### src/rtl/branch_predict_unit_if.sv
// Fetch/Execute bus between the pipeline and the branch predict unit.
// The pipeline side is the master; the predictor is the slave.
interface branch_predict_unit_if #(
    parameter int CNT_BITS = 16
);
    logic [31:0]         F_PC;
    logic                F_PredTaken;
    logic [31:0]         F_PredTarget;
    logic [31:0]         E_PC;
    logic [1:0]          E_PCS;
    logic [2:0]          E_Funct3;
    logic [2:0]          E_ALUFlags;
    logic [31:0]         E_Target;
    logic                E_PredTaken;
    logic [31:0]         E_PredTarget;
    logic                E_Stall;
    logic [1:0]          E_PCSrc;
    logic                E_Mispredict;
    logic [CNT_BITS-1:0] BranchCount;
    logic [CNT_BITS-1:0] MispredCount;

    modport master (
        output F_PC, E_PC, E_PCS, E_Funct3, E_ALUFlags, E_Target,
               E_PredTaken, E_PredTarget, E_Stall,
        input  F_PredTaken, F_PredTarget, E_PCSrc, E_Mispredict,
               BranchCount, MispredCount
    );

    modport slave (
        input  F_PC, E_PC, E_PCS, E_Funct3, E_ALUFlags, E_Target,
               E_PredTaken, E_PredTarget, E_Stall,
        output F_PredTaken, F_PredTarget, E_PCSrc, E_Mispredict,
               BranchCount, MispredCount
    );
endinterface

### src/rtl/branch_predict_unit.sv
// Direct-mapped BTB with 2-bit counters: predicts in Fetch, resolves and
// trains from Execute, and keeps saturating branch/mispredict statistics.
module branch_predict_unit #(
    parameter int IDX_BITS = 4,
    parameter int TAG_BITS = 8,
    parameter int CNT_BITS = 16
) (
    input logic CLK,
    input logic RESET,
    branch_predict_unit_if.slave bus
);
    localparam int unsigned N = 1 << IDX_BITS;

    logic [N-1:0]        valid_q;
    logic [TAG_BITS-1:0] tag_q [N];
    logic [31:0]         tgt_q [N];
    logic [1:0]          cnt_q [N];
    logic [CNT_BITS-1:0] branch_cnt;
    logic [CNT_BITS-1:0] mispred_cnt;

    logic [IDX_BITS-1:0] f_idx, e_idx;
    logic [TAG_BITS-1:0] f_tag, e_tag;
    logic                f_hit, e_hit;
    logic                is_cond, is_jal, is_jalr, is_none;
    logic                cond_taken, taken, ctl_mispred;
    logic                eq, lt, ltu;
    logic                unused_bits;

    assign f_idx = bus.F_PC[IDX_BITS+1:2];
    assign f_tag = bus.F_PC[IDX_BITS+TAG_BITS+1:IDX_BITS+2];
    assign e_idx = bus.E_PC[IDX_BITS+1:2];
    assign e_tag = bus.E_PC[IDX_BITS+TAG_BITS+1:IDX_BITS+2];
    assign unused_bits = ^{bus.F_PC[31:IDX_BITS+TAG_BITS+2], bus.F_PC[1:0],
                           bus.E_PC[31:IDX_BITS+TAG_BITS+2], bus.E_PC[1:0]};

    assign f_hit = valid_q[f_idx] && (tag_q[f_idx] == f_tag);
    assign e_hit = valid_q[e_idx] && (tag_q[e_idx] == e_tag);

    assign bus.F_PredTaken  = f_hit && cnt_q[f_idx][1];
    assign bus.F_PredTarget = (f_hit && cnt_q[f_idx][1]) ? tgt_q[f_idx] : '0;

    assign is_none = (bus.E_PCS == 2'b00);
    assign is_cond = (bus.E_PCS == 2'b01);
    assign is_jal  = (bus.E_PCS == 2'b10);
    assign is_jalr = (bus.E_PCS == 2'b11);
    assign {eq, lt, ltu} = bus.E_ALUFlags;

    always_comb begin
        case (bus.E_Funct3)
            3'b000:  cond_taken = eq;
            3'b001:  cond_taken = ~eq;
            3'b100:  cond_taken = lt;
            3'b101:  cond_taken = ~lt;
            3'b110:  cond_taken = ltu;
            3'b111:  cond_taken = ~ltu;
            default: cond_taken = 1'b0;
        endcase
    end

    assign taken       = is_jal || (is_cond && cond_taken);
    assign ctl_mispred = taken ? (~bus.E_PredTaken || (bus.E_PredTarget != bus.E_Target))
                               : bus.E_PredTaken;

    always_comb begin
        bus.E_PCSrc      = 2'b00;
        bus.E_Mispredict = 1'b0;
        if (is_jalr) begin
            bus.E_PCSrc = 2'b11;
        end else if (is_cond || is_jal) begin
            if (ctl_mispred) begin
                bus.E_PCSrc      = taken ? 2'b01 : 2'b10;
                bus.E_Mispredict = 1'b1;
            end
        end else if (bus.E_PredTaken) begin
            // Fetch hit an entry aliased onto a non-control instruction.
            bus.E_PCSrc      = 2'b10;
            bus.E_Mispredict = 1'b1;
        end
    end

    always_ff @(posedge CLK) begin
        if (RESET) begin
            valid_q <= '0;
            for (int unsigned i = 0; i < N; i++) begin
                tag_q[i] <= '0;
                tgt_q[i] <= '0;
                cnt_q[i] <= 2'b01;
            end
            branch_cnt  <= '0;
            mispred_cnt <= '0;
        end else if (!bus.E_Stall) begin
            if (is_cond) begin
                if (e_hit) begin
                    if (taken) begin
                        if (cnt_q[e_idx] != 2'b11) cnt_q[e_idx] <= cnt_q[e_idx] + 2'd1;
                        tgt_q[e_idx] <= bus.E_Target;
                    end else if (cnt_q[e_idx] != 2'b00) begin
                        cnt_q[e_idx] <= cnt_q[e_idx] - 2'd1;
                    end
                end else if (taken) begin
                    valid_q[e_idx] <= 1'b1;
                    tag_q[e_idx]   <= e_tag;
                    tgt_q[e_idx]   <= bus.E_Target;
                    cnt_q[e_idx]   <= 2'b10;
                end
            end else if (is_jal) begin
                valid_q[e_idx] <= 1'b1;
                tag_q[e_idx]   <= e_tag;
                tgt_q[e_idx]   <= bus.E_Target;
                cnt_q[e_idx]   <= 2'b11;
            end else if ((is_jalr || (is_none && bus.E_PredTaken)) && e_hit) begin
                valid_q[e_idx] <= 1'b0;
            end

            if ((is_cond || is_jal) && (branch_cnt != '1))
                branch_cnt <= branch_cnt + CNT_BITS'(1);
            if (bus.E_Mispredict && (mispred_cnt != '1))
                mispred_cnt <= mispred_cnt + CNT_BITS'(1);
        end
    end

    assign bus.BranchCount  = branch_cnt;
    assign bus.MispredCount = mispred_cnt;
endmodule

### src/flat_wrapper.sv
// flat-port wrapper written by rule: the top's interface ports become plain ports
module branch_predict_unit_flat 
#(
    parameter int IDX_BITS = 4,
    parameter int TAG_BITS = 8,
    parameter int CNT_BITS = 16
)
  (CLK, RESET, bus_F_PC, bus_E_PC, bus_E_PCS, bus_E_Funct3, bus_E_ALUFlags, bus_E_Target, bus_E_PredTaken, bus_E_PredTarget, bus_E_Stall, bus_F_PredTaken, bus_F_PredTarget, bus_E_PCSrc, bus_E_Mispredict, bus_BranchCount, bus_MispredCount);
  branch_predict_unit_if #(.CNT_BITS(CNT_BITS)) bus_i ();
  input logic CLK;
  input logic RESET;
  input wire logic [$bits(bus_i.F_PC)-1:0] bus_F_PC;
  input wire logic [$bits(bus_i.E_PC)-1:0] bus_E_PC;
  input wire logic [$bits(bus_i.E_PCS)-1:0] bus_E_PCS;
  input wire logic [$bits(bus_i.E_Funct3)-1:0] bus_E_Funct3;
  input wire logic [$bits(bus_i.E_ALUFlags)-1:0] bus_E_ALUFlags;
  input wire logic [$bits(bus_i.E_Target)-1:0] bus_E_Target;
  input wire logic [$bits(bus_i.E_PredTaken)-1:0] bus_E_PredTaken;
  input wire logic [$bits(bus_i.E_PredTarget)-1:0] bus_E_PredTarget;
  input wire logic [$bits(bus_i.E_Stall)-1:0] bus_E_Stall;
  output wire logic [$bits(bus_i.F_PredTaken)-1:0] bus_F_PredTaken;
  output wire logic [$bits(bus_i.F_PredTarget)-1:0] bus_F_PredTarget;
  output wire logic [$bits(bus_i.E_PCSrc)-1:0] bus_E_PCSrc;
  output wire logic [$bits(bus_i.E_Mispredict)-1:0] bus_E_Mispredict;
  output wire logic [$bits(bus_i.BranchCount)-1:0] bus_BranchCount;
  output wire logic [$bits(bus_i.MispredCount)-1:0] bus_MispredCount;
  assign bus_i.F_PC = bus_F_PC;
  assign bus_i.E_PC = bus_E_PC;
  assign bus_i.E_PCS = bus_E_PCS;
  assign bus_i.E_Funct3 = bus_E_Funct3;
  assign bus_i.E_ALUFlags = bus_E_ALUFlags;
  assign bus_i.E_Target = bus_E_Target;
  assign bus_i.E_PredTaken = bus_E_PredTaken;
  assign bus_i.E_PredTarget = bus_E_PredTarget;
  assign bus_i.E_Stall = bus_E_Stall;
  assign bus_F_PredTaken = bus_i.F_PredTaken;
  assign bus_F_PredTarget = bus_i.F_PredTarget;
  assign bus_E_PCSrc = bus_i.E_PCSrc;
  assign bus_E_Mispredict = bus_i.E_Mispredict;
  assign bus_BranchCount = bus_i.BranchCount;
  assign bus_MispredCount = bus_i.MispredCount;
  branch_predict_unit #(.IDX_BITS(IDX_BITS), .TAG_BITS(TAG_BITS), .CNT_BITS(CNT_BITS)) u_core (.CLK(CLK), .RESET(RESET), .bus(bus_i));
endmodule
### config.mk
export PLATFORM = ihp-sg13g2
export DESIGN_NAME = branch_predict_unit_flat
export DESIGN_NICKNAME = d
export VERILOG_FILES = /design/src/rtl/branch_predict_unit_if.sv /design/src/rtl/branch_predict_unit.sv /design/src/flat_wrapper.sv
export SDC_FILE = /design/constraint.sdc
export NUM_CORES = 1
export LEC_CHECK = 0
export ABC_AREA = 1
export ABC_CLOCK_PERIOD_IN_PS = 5200
export BUFFER_PORTS_ARGS = -buffer_cell sg13g2_buf_2
export CORE_MARGIN = 18
export CORE_UTILIZATION = 28
export DETAILED_ROUTE_END_ITERATION = 6
export GPL_ROUTABILITY_DRIVEN = 0
export PLACE_DENSITY_LB_ADDON = 0.15
export SYNTH_ARGS = -nofsm -noshare
export SYNTH_HDL_FRONTEND = slang
export SYNTH_SLANG_ARGS = --single-unit
export TNS_END_PERCENT = 1
### constraint.sdc
create_clock -name CLK -period 5.2 [get_ports CLK]
set_input_delay 1.56 -clock CLK [delete_from_list [all_inputs] [get_ports CLK]]
set_output_delay 1.56 -clock CLK [all_outputs]
set_load 0.02 [all_outputs]
# Word-level counts from Yosys, hierarchy flattened
# Memory sizes are Yosys's and may differ from the RTL's.
# Cells that the tools add are included.
# word_totals
elab_cells,136
ramBits,672
inputBits,140
memories,3
regBits,48
# mem_list
name,depth,word_bits,read_ports,rd_ports_with_merged_regs,wr,line_no,rtl
u_core.tgt_q,16,32,1,0,16,branch_predict_unit.sv:16,logic [31:0] tgt_q [N];
u_core.tag_q,16,8,2,0,16,branch_predict_unit.sv:15,logic [TAG_BITS-1:0] tag_q [N];
u_core.cnt_q,16,2,2,0,16,branch_predict_unit.sv:17,logic [1:0] cnt_q [N];
# classes
muxes,70
bitwise,14
n_eq_ne,16
order_cmp,3
reduce_logical,23
add_sub_neg,4
# op_table
op,count
32-bit two-way mux,4
16-bit two-way mux,5
1-bit two-way mux,43
16-bit by 1-bit adder with 16-bit output (second input constant),2
16-bit inequality test (second input constant),2
32-bit inequality test,1
32-bit OR reduction,1
2-bit two-way mux,9
16-bit AND,1
8-bit equality test,2
8-bit two-way mux,2
16-bit inverter,1
16-bit OR,1
3-bit equality test (second input constant),4
4-bit two-way mux,3
4-bit by 5-bit less-than comparator with 1-bit output (second input constant),2
1-bit logical AND,9
1-bit binary-select mux with 4-bit select,2
8-bit OR reduction,1
2-bit inequality test (second input constant),3
1-bit OR,6
1-bit one-hot mux with 6 select lines,1
1-bit inverter,5
1-bit demux with 4-bit select,1
14 further kinds,19

# Longest topological paths before layout
# Gate-level depths: netlist of run 1.
# depth
word_depth,15
depth_mapped,27
depth_no_buf,20

# Worst setup path before layout of run 1
# OpenSTA, ideal clock, no wires.
# synth_path
path_type,input -> output
startpoint,input bus_F_PC[4]
endpoint,output bus_F_PredTarget[10]
n_path_buf,6
t_arrival_ns,2.977
stages,13
path_slack_ns,0.663
required_time_ns,3.640
path_cell_list,buf_2 buf_2 buf_4 buf_2 nand3_1 a21oi_1 a221oi_1 nor4_1 nand4_1 or2_1 buf_1 buf_1 nor2_1
# synth_via
elab_chain_cells,5
word_cells_on_any_way,9
cone_classes,eq/ne (1); mux (3); reduce/logical (2); memory (3)
# synth_lines
element,line_no,rtl
start: declaration,flat_wrapper.sv:12,input wire logic [$bits(bus_i.F_PC)-1:0] bus_F_PC;
memory 16 x 8 bit or 1-bit binary-select mux with 4-bit select (tied branches),-,
8-bit equality test or 1-bit two-way mux (tied branches),branch_predict_unit.sv:36,assign f_hit = valid_q[f_idx] && (tag_q[f_idx] == f_tag);
1-bit logical AND,branch_predict_unit.sv:36,
1-bit logical AND,branch_predict_unit.sv:40,assign bus.F_PredTarget = (f_hit && cnt_q[f_idx][1]) ? tgt_q[f_idx] : '0;
32-bit two-way mux (*),branch_predict_unit.sv:40,
end: declaration,flat_wrapper.sv:22,output wire logic [$bits(bus_i.F_PredTarget)-1:0] bus_F_PredTarget;
# Every way passes the cells marked *; elsewhere a longest branch is shown, timed or not. The select of a mux whose other input is x is not followed.

# Worst setup path in the final report of run 1
# layout_path
startpoint,input bus_F_PC[2]
endpoint,output bus_F_PredTarget[9]
# The elaborated chain is that of the path after synthesis.

==> results of run 1 <==
## per-stage QoR
| step | hold slack, ns | total power (µW) | TNS, ns | instances | setup WS [ns] |
|---|---|---|---|---|---|
| after detailed placement | 0.278 | 8380 | -2.43 | 5728 | -0.187 |
| after global placement | 0.275 | 8380 | -2.55 | 5728 | -0.225 |
| after global routing | 0.296 | 13600 | -0.831 | 5841 | -0.0700 |
| after floorplan | 0.266 | 8070 | 0 | 5392 | 0.663 |
| final | 0.283 | 13300 | 0 | 5858 | 0.124 |
| after CTS | 0.287 | 13300 | -0.642 | 5841 | -0.0801 |
## synthesized netlist by cell type (25+ instances only)
| master | instances |
|---|---|
| nand2_1 | 915 |
| o21ai_1 | 907 |
| dfrbpq_1 | 720 |
| nand3_1 | 407 |
| inv_1 | 297 |
| a21oi_1 | 283 |
| buf_1 | 255 |
| nor2_1 | 194 |
| nand2b_1 | 189 |
| buf_2 | 105 |
| nand2_2 | 69 |
| nor2b_1 | 53 |
| nor2_2 | 44 |
| a22oi_1 | 35 |
| nor3_1 | 26 |
| mux2_1 | 25 |
## worst max-delay path, cell delays in order
cell,delay (ns)
buf_2,0.08
buf_4,0.13
buf_8,0.10
buf_1,0.08
o21ai_1,0.05
a21oi_1,0.07
nor2_1,0.05
o21ai_1,0.05
nand3_1,0.09
nand2_1,0.07
nor2_1,0.05
nor4_2,0.14
nand4_1,0.14
buf_2,0.11
or2_1,0.15
buf_8,0.13
buf_8,0.11
buf_2,0.11
a21oi_1,0.10
buf_2,0.13
## registers in the layout (all words and copies together) (netlist names)
| register | flops |
|---|---|
| u_core.tgt_q | 512 |
| u_core.tag_q | 128 |
| u_core.cnt_q | 32 |
| u_core.bus.BranchCount | 16 |
| u_core.bus.MispredCount | 16 |
| u_core.valid_q | 16 |
## layout make-up
type | count | area (µm²) | area share (%)
clock buffers | 113 | 5130 | 6.24
flip-flops and latches | 720 | 35300 | 42.9
inverters | 304 | 1690 | 2.06
multi-input cells | 3238 | 28200 | 34.4
tie cells | 720 | 5230 | 6.36
repair buffers | 746 | 6480 | 7.89
diodes | 17 | 92.5 | 0.113
## worst max-delay path by stage
stage                      startpoint              endpoint  depth (start not counted)  slack [ns]
after CTS                 bus_F_PC[2]   bus_F_PredTarget[9]                         17       -0.08
after global placement    bus_F_PC[2]   bus_F_PredTarget[0]                         18       -0.23
after detailed placement  bus_F_PC[2]   bus_F_PredTarget[0]                         18       -0.19
after floorplan           bus_F_PC[4]  bus_F_PredTarget[10]                         13        0.66
final                     bus_F_PC[2]   bus_F_PredTarget[9]                         20        0.12
after global routing      bus_F_PC[2]   bus_F_PredTarget[3]                         20       -0.07
## cell families after synthesis
group,Yosys count
mux,25
flops,720
buf+inv,714
compound gates,1237
simple gates,1953
xor+xnor,23
other cells,1
## metal layers
| metal | GRT usage [%] | part of all wire [%] | vias to the layer above |
|---|---|---|---|
| Metal1 | - | - | 17600 |
| Metal2 | 19.2 | 48 | 15700 |
| Metal3 | 16.3 | 50 | 387 |
| Metal4 | 0.0303 | 1.4 | 4 |
| Metal5 | 0 | 0.018 | - |
## what timing repair did
item	in CTS	in global routing
pin swaps	1	4
hold endpoints to repair	0	0
hold buffers	0	0
resized for setup	18	42
endpoints found under the setup margin	32	33
## report_power, final
part | switching [µW] | internal [µW]
sequential | 13.9 | 7540
combinational | 564 | 206
clock | 1780 | 3150
==> run metrics, run 1 <==
max-fanout violation count 2; sequential share of the synthesized area 51.0%; Post-CTS Setup Bufs 0; Vias around 34000; Critical R2R Capture u_core.tag_q[10][4]; pwr/cell area ~160 nW/µm²; Min-Delay Path Depth 2; slew at the pin closest to its max-slew limit 1.05 ns; Total Routing Usage GR 8.84%; DR DRC count 0; post-synth top area cell dfrbpq_1; Compound-Gate Fraction of Synth Area 16.4%; FMAX 197 MHz; Syn Std Cell Area 69100 µm²; FF-to-FF path depth 16; Layout Nets 5977; Detailed Place HPWL 152000 µm; Post-DRT Antenna Nets 0; Routed WL 199000 µm; post-route clock period utilization 97.6%; Worst Setup Start Kind input port; min-delay worst type flop to flop; DRT Pass-1 Iters 4; most frequent cells in the layout nand2_1, o21ai_1, dfrbpq_1, tiehi, buf_1; CP required 3.64 ns; die area around 280000 µm²; crit path max fanout 8; endpoints failing hold 0; row cnt 131; drt initial violations roughly 1600; fin crit period 5.08 ns; Die Y 533 µm; Clock Path Buffers 3; worst skew pair latency 0.37 ns; Rel. slew slack 58.1%; gr ovfl total 0; RSZ-0062 raised after global routing yes; WP data arrival between 3 and 4 ns; Leak 10.5 µW; clock skew roughly 0.018 ns; H-tree levels 4; CP endpoint kind primary output; largest net degree at the start of global routing 17; register clock-pin slew on the reported worst setup and hold paths 0.02 ns; post-synthesis xor/xnor area fraction less than 1%; Root Buffer buf_16; ranking of synthesized cells by area dfrbpq_1, o21ai_1, nand2_1, nand3_1, a21oi_1; synth-to-layout area growth 18.8%; failing checks max-fanout violations; Post-synth top flop dfrbpq_1; synth unique cells 36; dpl cell area 76700 µm²; total CTS buffers 107; WL Metal3 100000 µm; Max Cap Viol 0; Port Buffers roughly 170; final core utilization 33.4%; mux cell area share after synthesis 0.656%; beginning of the worst hold path u_core.tgt_q[10][17]; Synth top area share 51.0%; RR Startpoint u_core.valid_q[14]; most common cell after layout, fill and taps aside nand2_1; Starting Density 28.1%; FF+latch count, synth 720; DR vias/cell 5.75; initial antenna violation count 0; Die X 533 µm; max-slew violations 0; VDD IR-drop max 0.0117 V; flop2flop setup slack 2.66 ns; outcome finished, violations left; WL per Instance 33.9 µm; TritonCTS clock tree done; share of layout cells above drive strength 1 9.47%; # clock sinks 720; Worst Hold End u_core.tgt_q[10][17]; final instance area approximately 80000 µm²; core area 246000 µm²; number of global-route vias before repair between 30000 and 40000; YS warnings 1; Post-Synthesis Cells 4673; Metal4 wire len approximately 2700 µm; Setup CP Type input port to primary output; # setup viols final 0; n_taps 0; Fillers 16400; wl on Metal2 95900 µm; simple-gate share of the synthesized area between 20% and 30%; first-pass GRT wire length 282000 µm; Syn Area/Cell ~15 µm²; # IOs 208; largest family of logic cells by synthesized area simple AND/OR/NAND/NOR gates
(Power assumes the default switching activity.)
==> inputs of run 2 (changes only) <==
--- a/config.mk
+++ b/config.mk
@@ -13,6 +13,8 @@
 export DETAILED_ROUTE_END_ITERATION = 6
 export GPL_ROUTABILITY_DRIVEN = 0
 export PLACE_DENSITY_LB_ADDON = 0.15
+export RECOVER_POWER = 50
+export SETUP_SLACK_MARGIN = 0.4
 export SYNTH_ARGS = -nofsm -noshare
 export SYNTH_HDL_FRONTEND = slang
 export SYNTH_SLANG_ARGS = --single-unit
==> run 2 against run 1 <==
The flow still finishes with violations (max-fanout violations). Clock power hardly changed. Global-route usage hardly changed. Combinational power is 2% higher. Fmax is 2.6% higher. Critical path type unchanged. Largest cell class unchanged. Largest power group unchanged.
==> run metrics, run 2 (synthesis results as in run 1) <==
outcome finished, violations left; failing checks max-fanout violations; # setup viols final 0 (unchanged); Vias 33800 (+0.27%); max-fanout violation count 1 (-1); CP endpoint kind primary output; die area 284000 µm² (unchanged); H-tree levels 4 (unchanged); # IOs 208 (unchanged); wl on Metal2 95800 µm (about the same); worst skew pair latency 0.37 ns (about the same); Cell Count, Final, Fillers Out 5848 (-0.17%); max-slew violations 0 (unchanged); Placed Instances 5728 (unchanged); WL per Instance 34.1 µm (+0.35%); most frequent cells in the layout nand2_1, o21ai_1, dfrbpq_1, tiehi, buf_1; gr ovfl total 0 (unchanged); drt initial violations 1537 (-2.8%); power consumption 13300 µW (+0.10%); WP buf/inv 9 (unchanged); RR Startpoint u_core.valid_q[14]; CP max stage cell buf_1; Ant. Diodes 0 (-17); RSZ-0062 raised after global routing yes; min-delay worst type flop to flop; Die Y 533 µm (unchanged); FMAX 202 MHz (+2.6%); Starting Density 28.1% (unchanged); largest registers u_core.tgt_q x512, u_core.tag_q x128, u_core.cnt_q x32; largest net degree at the start of global routing 17 (unchanged); max reg flops 512 (unchanged); initial antenna violation count 0 (unchanged); Metal4 wire len 3060 µm (+13%); row cnt 131 (unchanged); VDD IR-drop max 0.0117 V (about the same); pwr/cell area 161 nW/µm² (-0.28%); first-pass GRT wire length 283000 µm (+0.11%); core area 246000 µm² (unchanged); Critical Path, Cell by Cell buf_16 > buf_16 > buf_8 > buf_2 > buf_2 > buf_2 > buf_1 > buf_1 > mux2_1 > o21ai_1 > a21oi_1 > a22oi_1 > nor2_1 > buf_2; slew at the pin closest to its max-slew limit 0.938 ns (-0.112 ns); CP required 3.64 ns (about the same); register clock-pin slew on the reported worst setup and hold paths 0.02 ns (about the same); total CTS buffers 107 (unchanged); DR DRC count 0 (unchanged); Setup crit start bus_F_PC[4]; delay-heaviest family, CP buffers and inverters; DR vias/cell 5.78 (+0.44%); Leak 10.5 µW (-0.12%); Routed WL 199000 µm (+0.18%); post-route clock period utilization 95.2% (-2.4 points); n_taps 0 (unchanged); hold_buf cts 0 (unchanged); crit path max fanout 8 (unchanged); slowest cell delay on critical path 0.22 ns (+0.07 ns); Max Cap Viol 0 (unchanged); Detailed Place HPWL 152000 µm (unchanged); Worst Setup Start Kind input port; Layout Nets 5984 (+0.12%); most common cell after layout, fill and taps aside nand2_1; clock skew 0.0188 ns (+0.000331 ns); synth-to-layout area growth 19.3%; fin worst setup slack 0.251 ns (+0.127 ns); Rel. slew slack 62.6% (+4.5 points); TritonCTS clock tree done; CP dominant cell by count buf_2; beginning of the worst hold path u_core.tgt_q[10][17]; Total Routing Usage GR 8.85% (about the same); flop2flop setup slack 2.65 ns (about the same); Setup TNS 0 ns (unchanged); endpoints failing hold 0 (unchanged); share of layout cells above drive strength 1 8.86% (-0.61 points); Root Buffer buf_16; WL Metal3 100000 µm (about the same); Setup CP Type input port to primary output; dpl ws -0.187 ns (unchanged); Port Buffers 167 (unchanged); Top reg by flops u_core.tgt_q; DRT Pass-1 Iters 5 (+1); worst hold margin 0.283 ns (+0.0000170 ns); WP data arrival 3.39 ns (-0.13 ns); Post-DRT Antenna Nets 0 (unchanged); Die X 533 µm (unchanged); # clock sinks 720 (unchanged); number of global-route vias before repair 34900 (+0.063%); fin crit period 4.95 ns (-0.127 ns); Clock Path Buffers 3 (unchanged); Fillers 16400 (unchanged)
-- run 2: final timing paths --
path | to | cells past startpoint
min | u_core.tgt_q[10][17] | 2
max reg2reg | u_core.tag_q[14][6] | 17
min reg2reg | u_core.tgt_q[10][17] | 2
max | bus_F_PredTarget[29] | 14
-- run 2: power breakdown --
part	internal, µW	switching (µW)
registers	7540	13.8
clock network	3150	1770
logic	217	569
total	10900	2360
-- run 2: per-stage QoR --
step,util [%],instance area (µm²)
2_1_floorplan,-,74300
3_3_place_gp,31.2,76700
3_5_place_dp,31.2,76700
4_1_cts,33.5,82400
5_1_grt,33.5,82400
6_report,33.5,82400
-- run 2: cell type report --
cell class / count / area [µm²] / share of cell area, %
tie cells: 720 / 5230 / 6.34
inverters: 304 / 1680 / 2.04
multi-input cells: 3238 / 28300 / 34.3
repair buffers: 753 / 6830 / 8.29
flip-flops and latches: 720 / 35300 / 42.8
clock buffers: 113 / 5130 / 6.22
-- run 2: worst reg2reg max path, stage by stage, from the launching register on --
cell	delay, ns
dfrbpq_1	0.22
inv_1	0.06
o21ai_1	0.10
nor2_1	0.07
nor2_1	0.06
nor2_1	0.05
nand2_1	0.09
nand2_1	0.10
nor2_2	0.07
nand2_2	0.10
nor2b_2	0.18
nand3_1	0.33
nand2_2	0.26
buf_1	0.14
nor2b_1	0.07
nor2_1	0.34
nand2_1	0.12
o21ai_1	0.06
-- run 2: what timing repair did --
action | 4_1_cts | 5_1_grt
gates resized for setup | 92 | 36
pin swaps | 17 | 18
gates cloned | 0 | 0
endpoints found under the setup margin | 35 | 35
setup buffers | 3 | 4
-- run 2: metal layers --
layer   track usage (%)  share of wire, %  up-vias
Metal5                0             0.044        -
Metal4           0.0231               1.5       10
Metal3             16.3                50      440
Metal2             19.3                48    15700
Metal1                -                 -    17600
==> inputs of run 3 (changes only) <==
--- a/config.mk
+++ b/config.mk
@@ -9,9 +9,10 @@
 export ABC_CLOCK_PERIOD_IN_PS = 5200
 export BUFFER_PORTS_ARGS = -buffer_cell sg13g2_buf_2
 export CORE_MARGIN = 18
-export CORE_UTILIZATION = 28
+export CORE_UTILIZATION = 55
 export DETAILED_ROUTE_END_ITERATION = 6
 export GPL_ROUTABILITY_DRIVEN = 0
+export MAX_ROUTING_LAYER = Metal4
 export PLACE_DENSITY_LB_ADDON = 0.15
 export RECOVER_POWER = 50
 export SETUP_SLACK_MARGIN = 0.4
==> run 3 against run 2 <==
The flow still finishes with violations (max-fanout violations). Largest cell class unchanged. Global-route usage rose by 11 points. Clock skew decreased by 0.0062 ns. Register-to-register slack hardly changed. Design area shrank 1.4%. Worst setup slack gained 0.069 ns. Clock power is 2% lower.
==> run metrics, run 3 (synthesis results as in run 1) <==
outcome finished, violations left; failing checks max-fanout violations; dpl ws 0.0515 ns (+0.239 ns); final core utilization 65.3% (+32 points); Die X 391 µm (-27%); DR DRC count 0 (unchanged); first-pass GRT wire length 253000 µm (-11%); endpoints failing hold 0 (unchanged); power consumption 13100 µW (-1.3%); gr ovfl total 0 (unchanged); Detailed Place HPWL 128000 µm (-16%); Setup CP Type input port to primary output; WP data arrival 3.32 ns (-0.07 ns); Die Y 391 µm (-27%); Routed WL 170000 µm (-15%); largest net degree at the start of global routing 17 (unchanged); slew at the pin closest to its max-slew limit 0.813 ns (-0.124 ns); DR vias/cell 6.00 (+3.9%); RSZ-0062 raised after global routing yes; die area 152000 µm² (-46%); register clock-pin slew on the reported worst setup and hold paths 0.02 ns (about the same); Worst Setup Start Kind input port; n_taps 0 (unchanged); total CTS buffers 107 (unchanged); most frequent cells in the layout nand2_1, o21ai_1, dfrbpq_1, tiehi, buf_1; wl on Metal2 80000 µm (-17%); Vias 34800 (+2.9%); # IOs 208 (unchanged); CP endpoint kind primary output; drt initial violations 2111 (+37%); Top reg by flops u_core.tgt_q; final instance area 81300 µm² (-1.4%); DRT Pass-1 Iters 6 (+1); Port Buffers 167 (unchanged); fin crit period 4.88 ns (-0.0690 ns); number of global-route vias before repair 34300 (-1.7%); WL per Instance 29.3 µm (-14%); post-route clock period utilization 93.8% (-1.3 points); share of layout cells above drive strength 1 8.16% (-0.69 points); Post-CTS Setup Bufs 0 (-3); H-tree levels 4 (unchanged); core area 125000 µm² (-49%); min-delay worst type flop to flop; # setup viols final 0 (unchanged); TritonCTS clock tree done; Leak 3.10 µW (-71%); Setup TNS 0 ns (unchanged); synth-to-layout area growth 17.6%; Post-DRT Antenna Nets 0 (unchanged); max-fanout violation count 1 (unchanged); Total Routing Usage GR 19.6% (+11 points); largest registers u_core.tgt_q x512, u_core.tag_q x128, u_core.cnt_q x32; initial antenna violation count 0 (unchanged); fin worst setup slack 0.320 ns (+0.0690 ns); VDD IR-drop max 0.00359 V (-69%); # clock sinks 720 (unchanged); crit path max fanout 8 (unchanged); Root Buffer buf_16; Max Cap Viol 0 (unchanged); CP required 3.64 ns (about the same); Metal4 wire len 9000 µm (+190%); worst skew pair latency 0.35 ns (-0.02 ns); pwr/cell area 161 nW/µm² (about the same); Starting Density 55.5% (+27 points); most common cell after layout, fill and taps aside nand2_1; dpl cell area 75900 µm² (-0.97%); WL Metal3 80800 µm (-19%); Rel. slew slack 67.6% (+5.0 points); Ant. Diodes 0 (unchanged); Layout Nets 5930 (-0.90%); FMAX 205 MHz (+1.4%); clock skew 0.0126 ns (-0.00621 ns); Clock Path Buffers 3 (unchanged); row cnt 93 (-29%); max reg flops 512 (unchanged); max-slew violations 0 (unchanged)
[run 3: final timing paths]
check	slack, ns	from	end	cells past startpoint
worst max register to register	2.66	u_core.tag_q[4][1]	u_core.tag_q[6][2]	17
worst max-delay path	0.32	bus_F_PC[4]	bus_F_PredTarget[7]	17
worst min-delay path	0.28	u_core.tgt_q[14][27]	u_core.tgt_q[14][27]	2
worst min register to register	0.28	u_core.tgt_q[14][27]	u_core.tgt_q[14][27]	2
[run 3: what timing repair did]
item / in CTS / in global routing
setup endpoints to repair: 34 / 35
hold buffers: 0 / 0
pin swaps: 3 / 3
resized for setup: 86 / 12
[run 3: layer usage]
layer / up-vias / track usage [%] / part of all wire (%)
Metal1: 17500 / - / -
Metal2: 16000 / 32.7 / 47
Metal3: 1244 / 24.2 / 48
Metal4: 0 / 0.581 / 5.3
Metal5: - / - / 0
[run 3: area by class of cell]
cell class,instances,area (µm²)
fillers,6433,43200
flip-flops and latches,720,35300
multi-input cells,3238,28200
repair buffers,699,5770
tie cells,720,5230
clock buffers,113,5130
inverters,304,1690
[run 3: worst max-delay path, stage by stage]
cell and delay (ns):
buf_4 0.11, inv_4 0.06, buf_8 0.09, buf_4 0.10, nand2b_1 0.05, nand3_1 0.11, nand3_1 0.08, a21oi_1 0.10
a21oi_2 0.15, o21ai_1 0.08, nor2_1 0.07, nand4_1 0.10, or2_1 0.14, buf_8 0.13, a21oi_1 0.12, buf_2 0.14
buf_2 0.11
[run 3: report_power, final]
part	internal, µW	total (µW)	switching (µW)
combinational	190	721	531
clock	3150	4830	1680
sequential	7540	7550	13.3
total	10900	13100	2220
[run 3: through the flow]
stage / hold slack (ns) / instances
finish: 0.284 / 5794
global route: 0.293 / 5794
CTS: 0.286 / 5794
detailed placement: 0.279 / 5681
global placement: 0.275 / 5681
floorplan: 0.266 / 5392
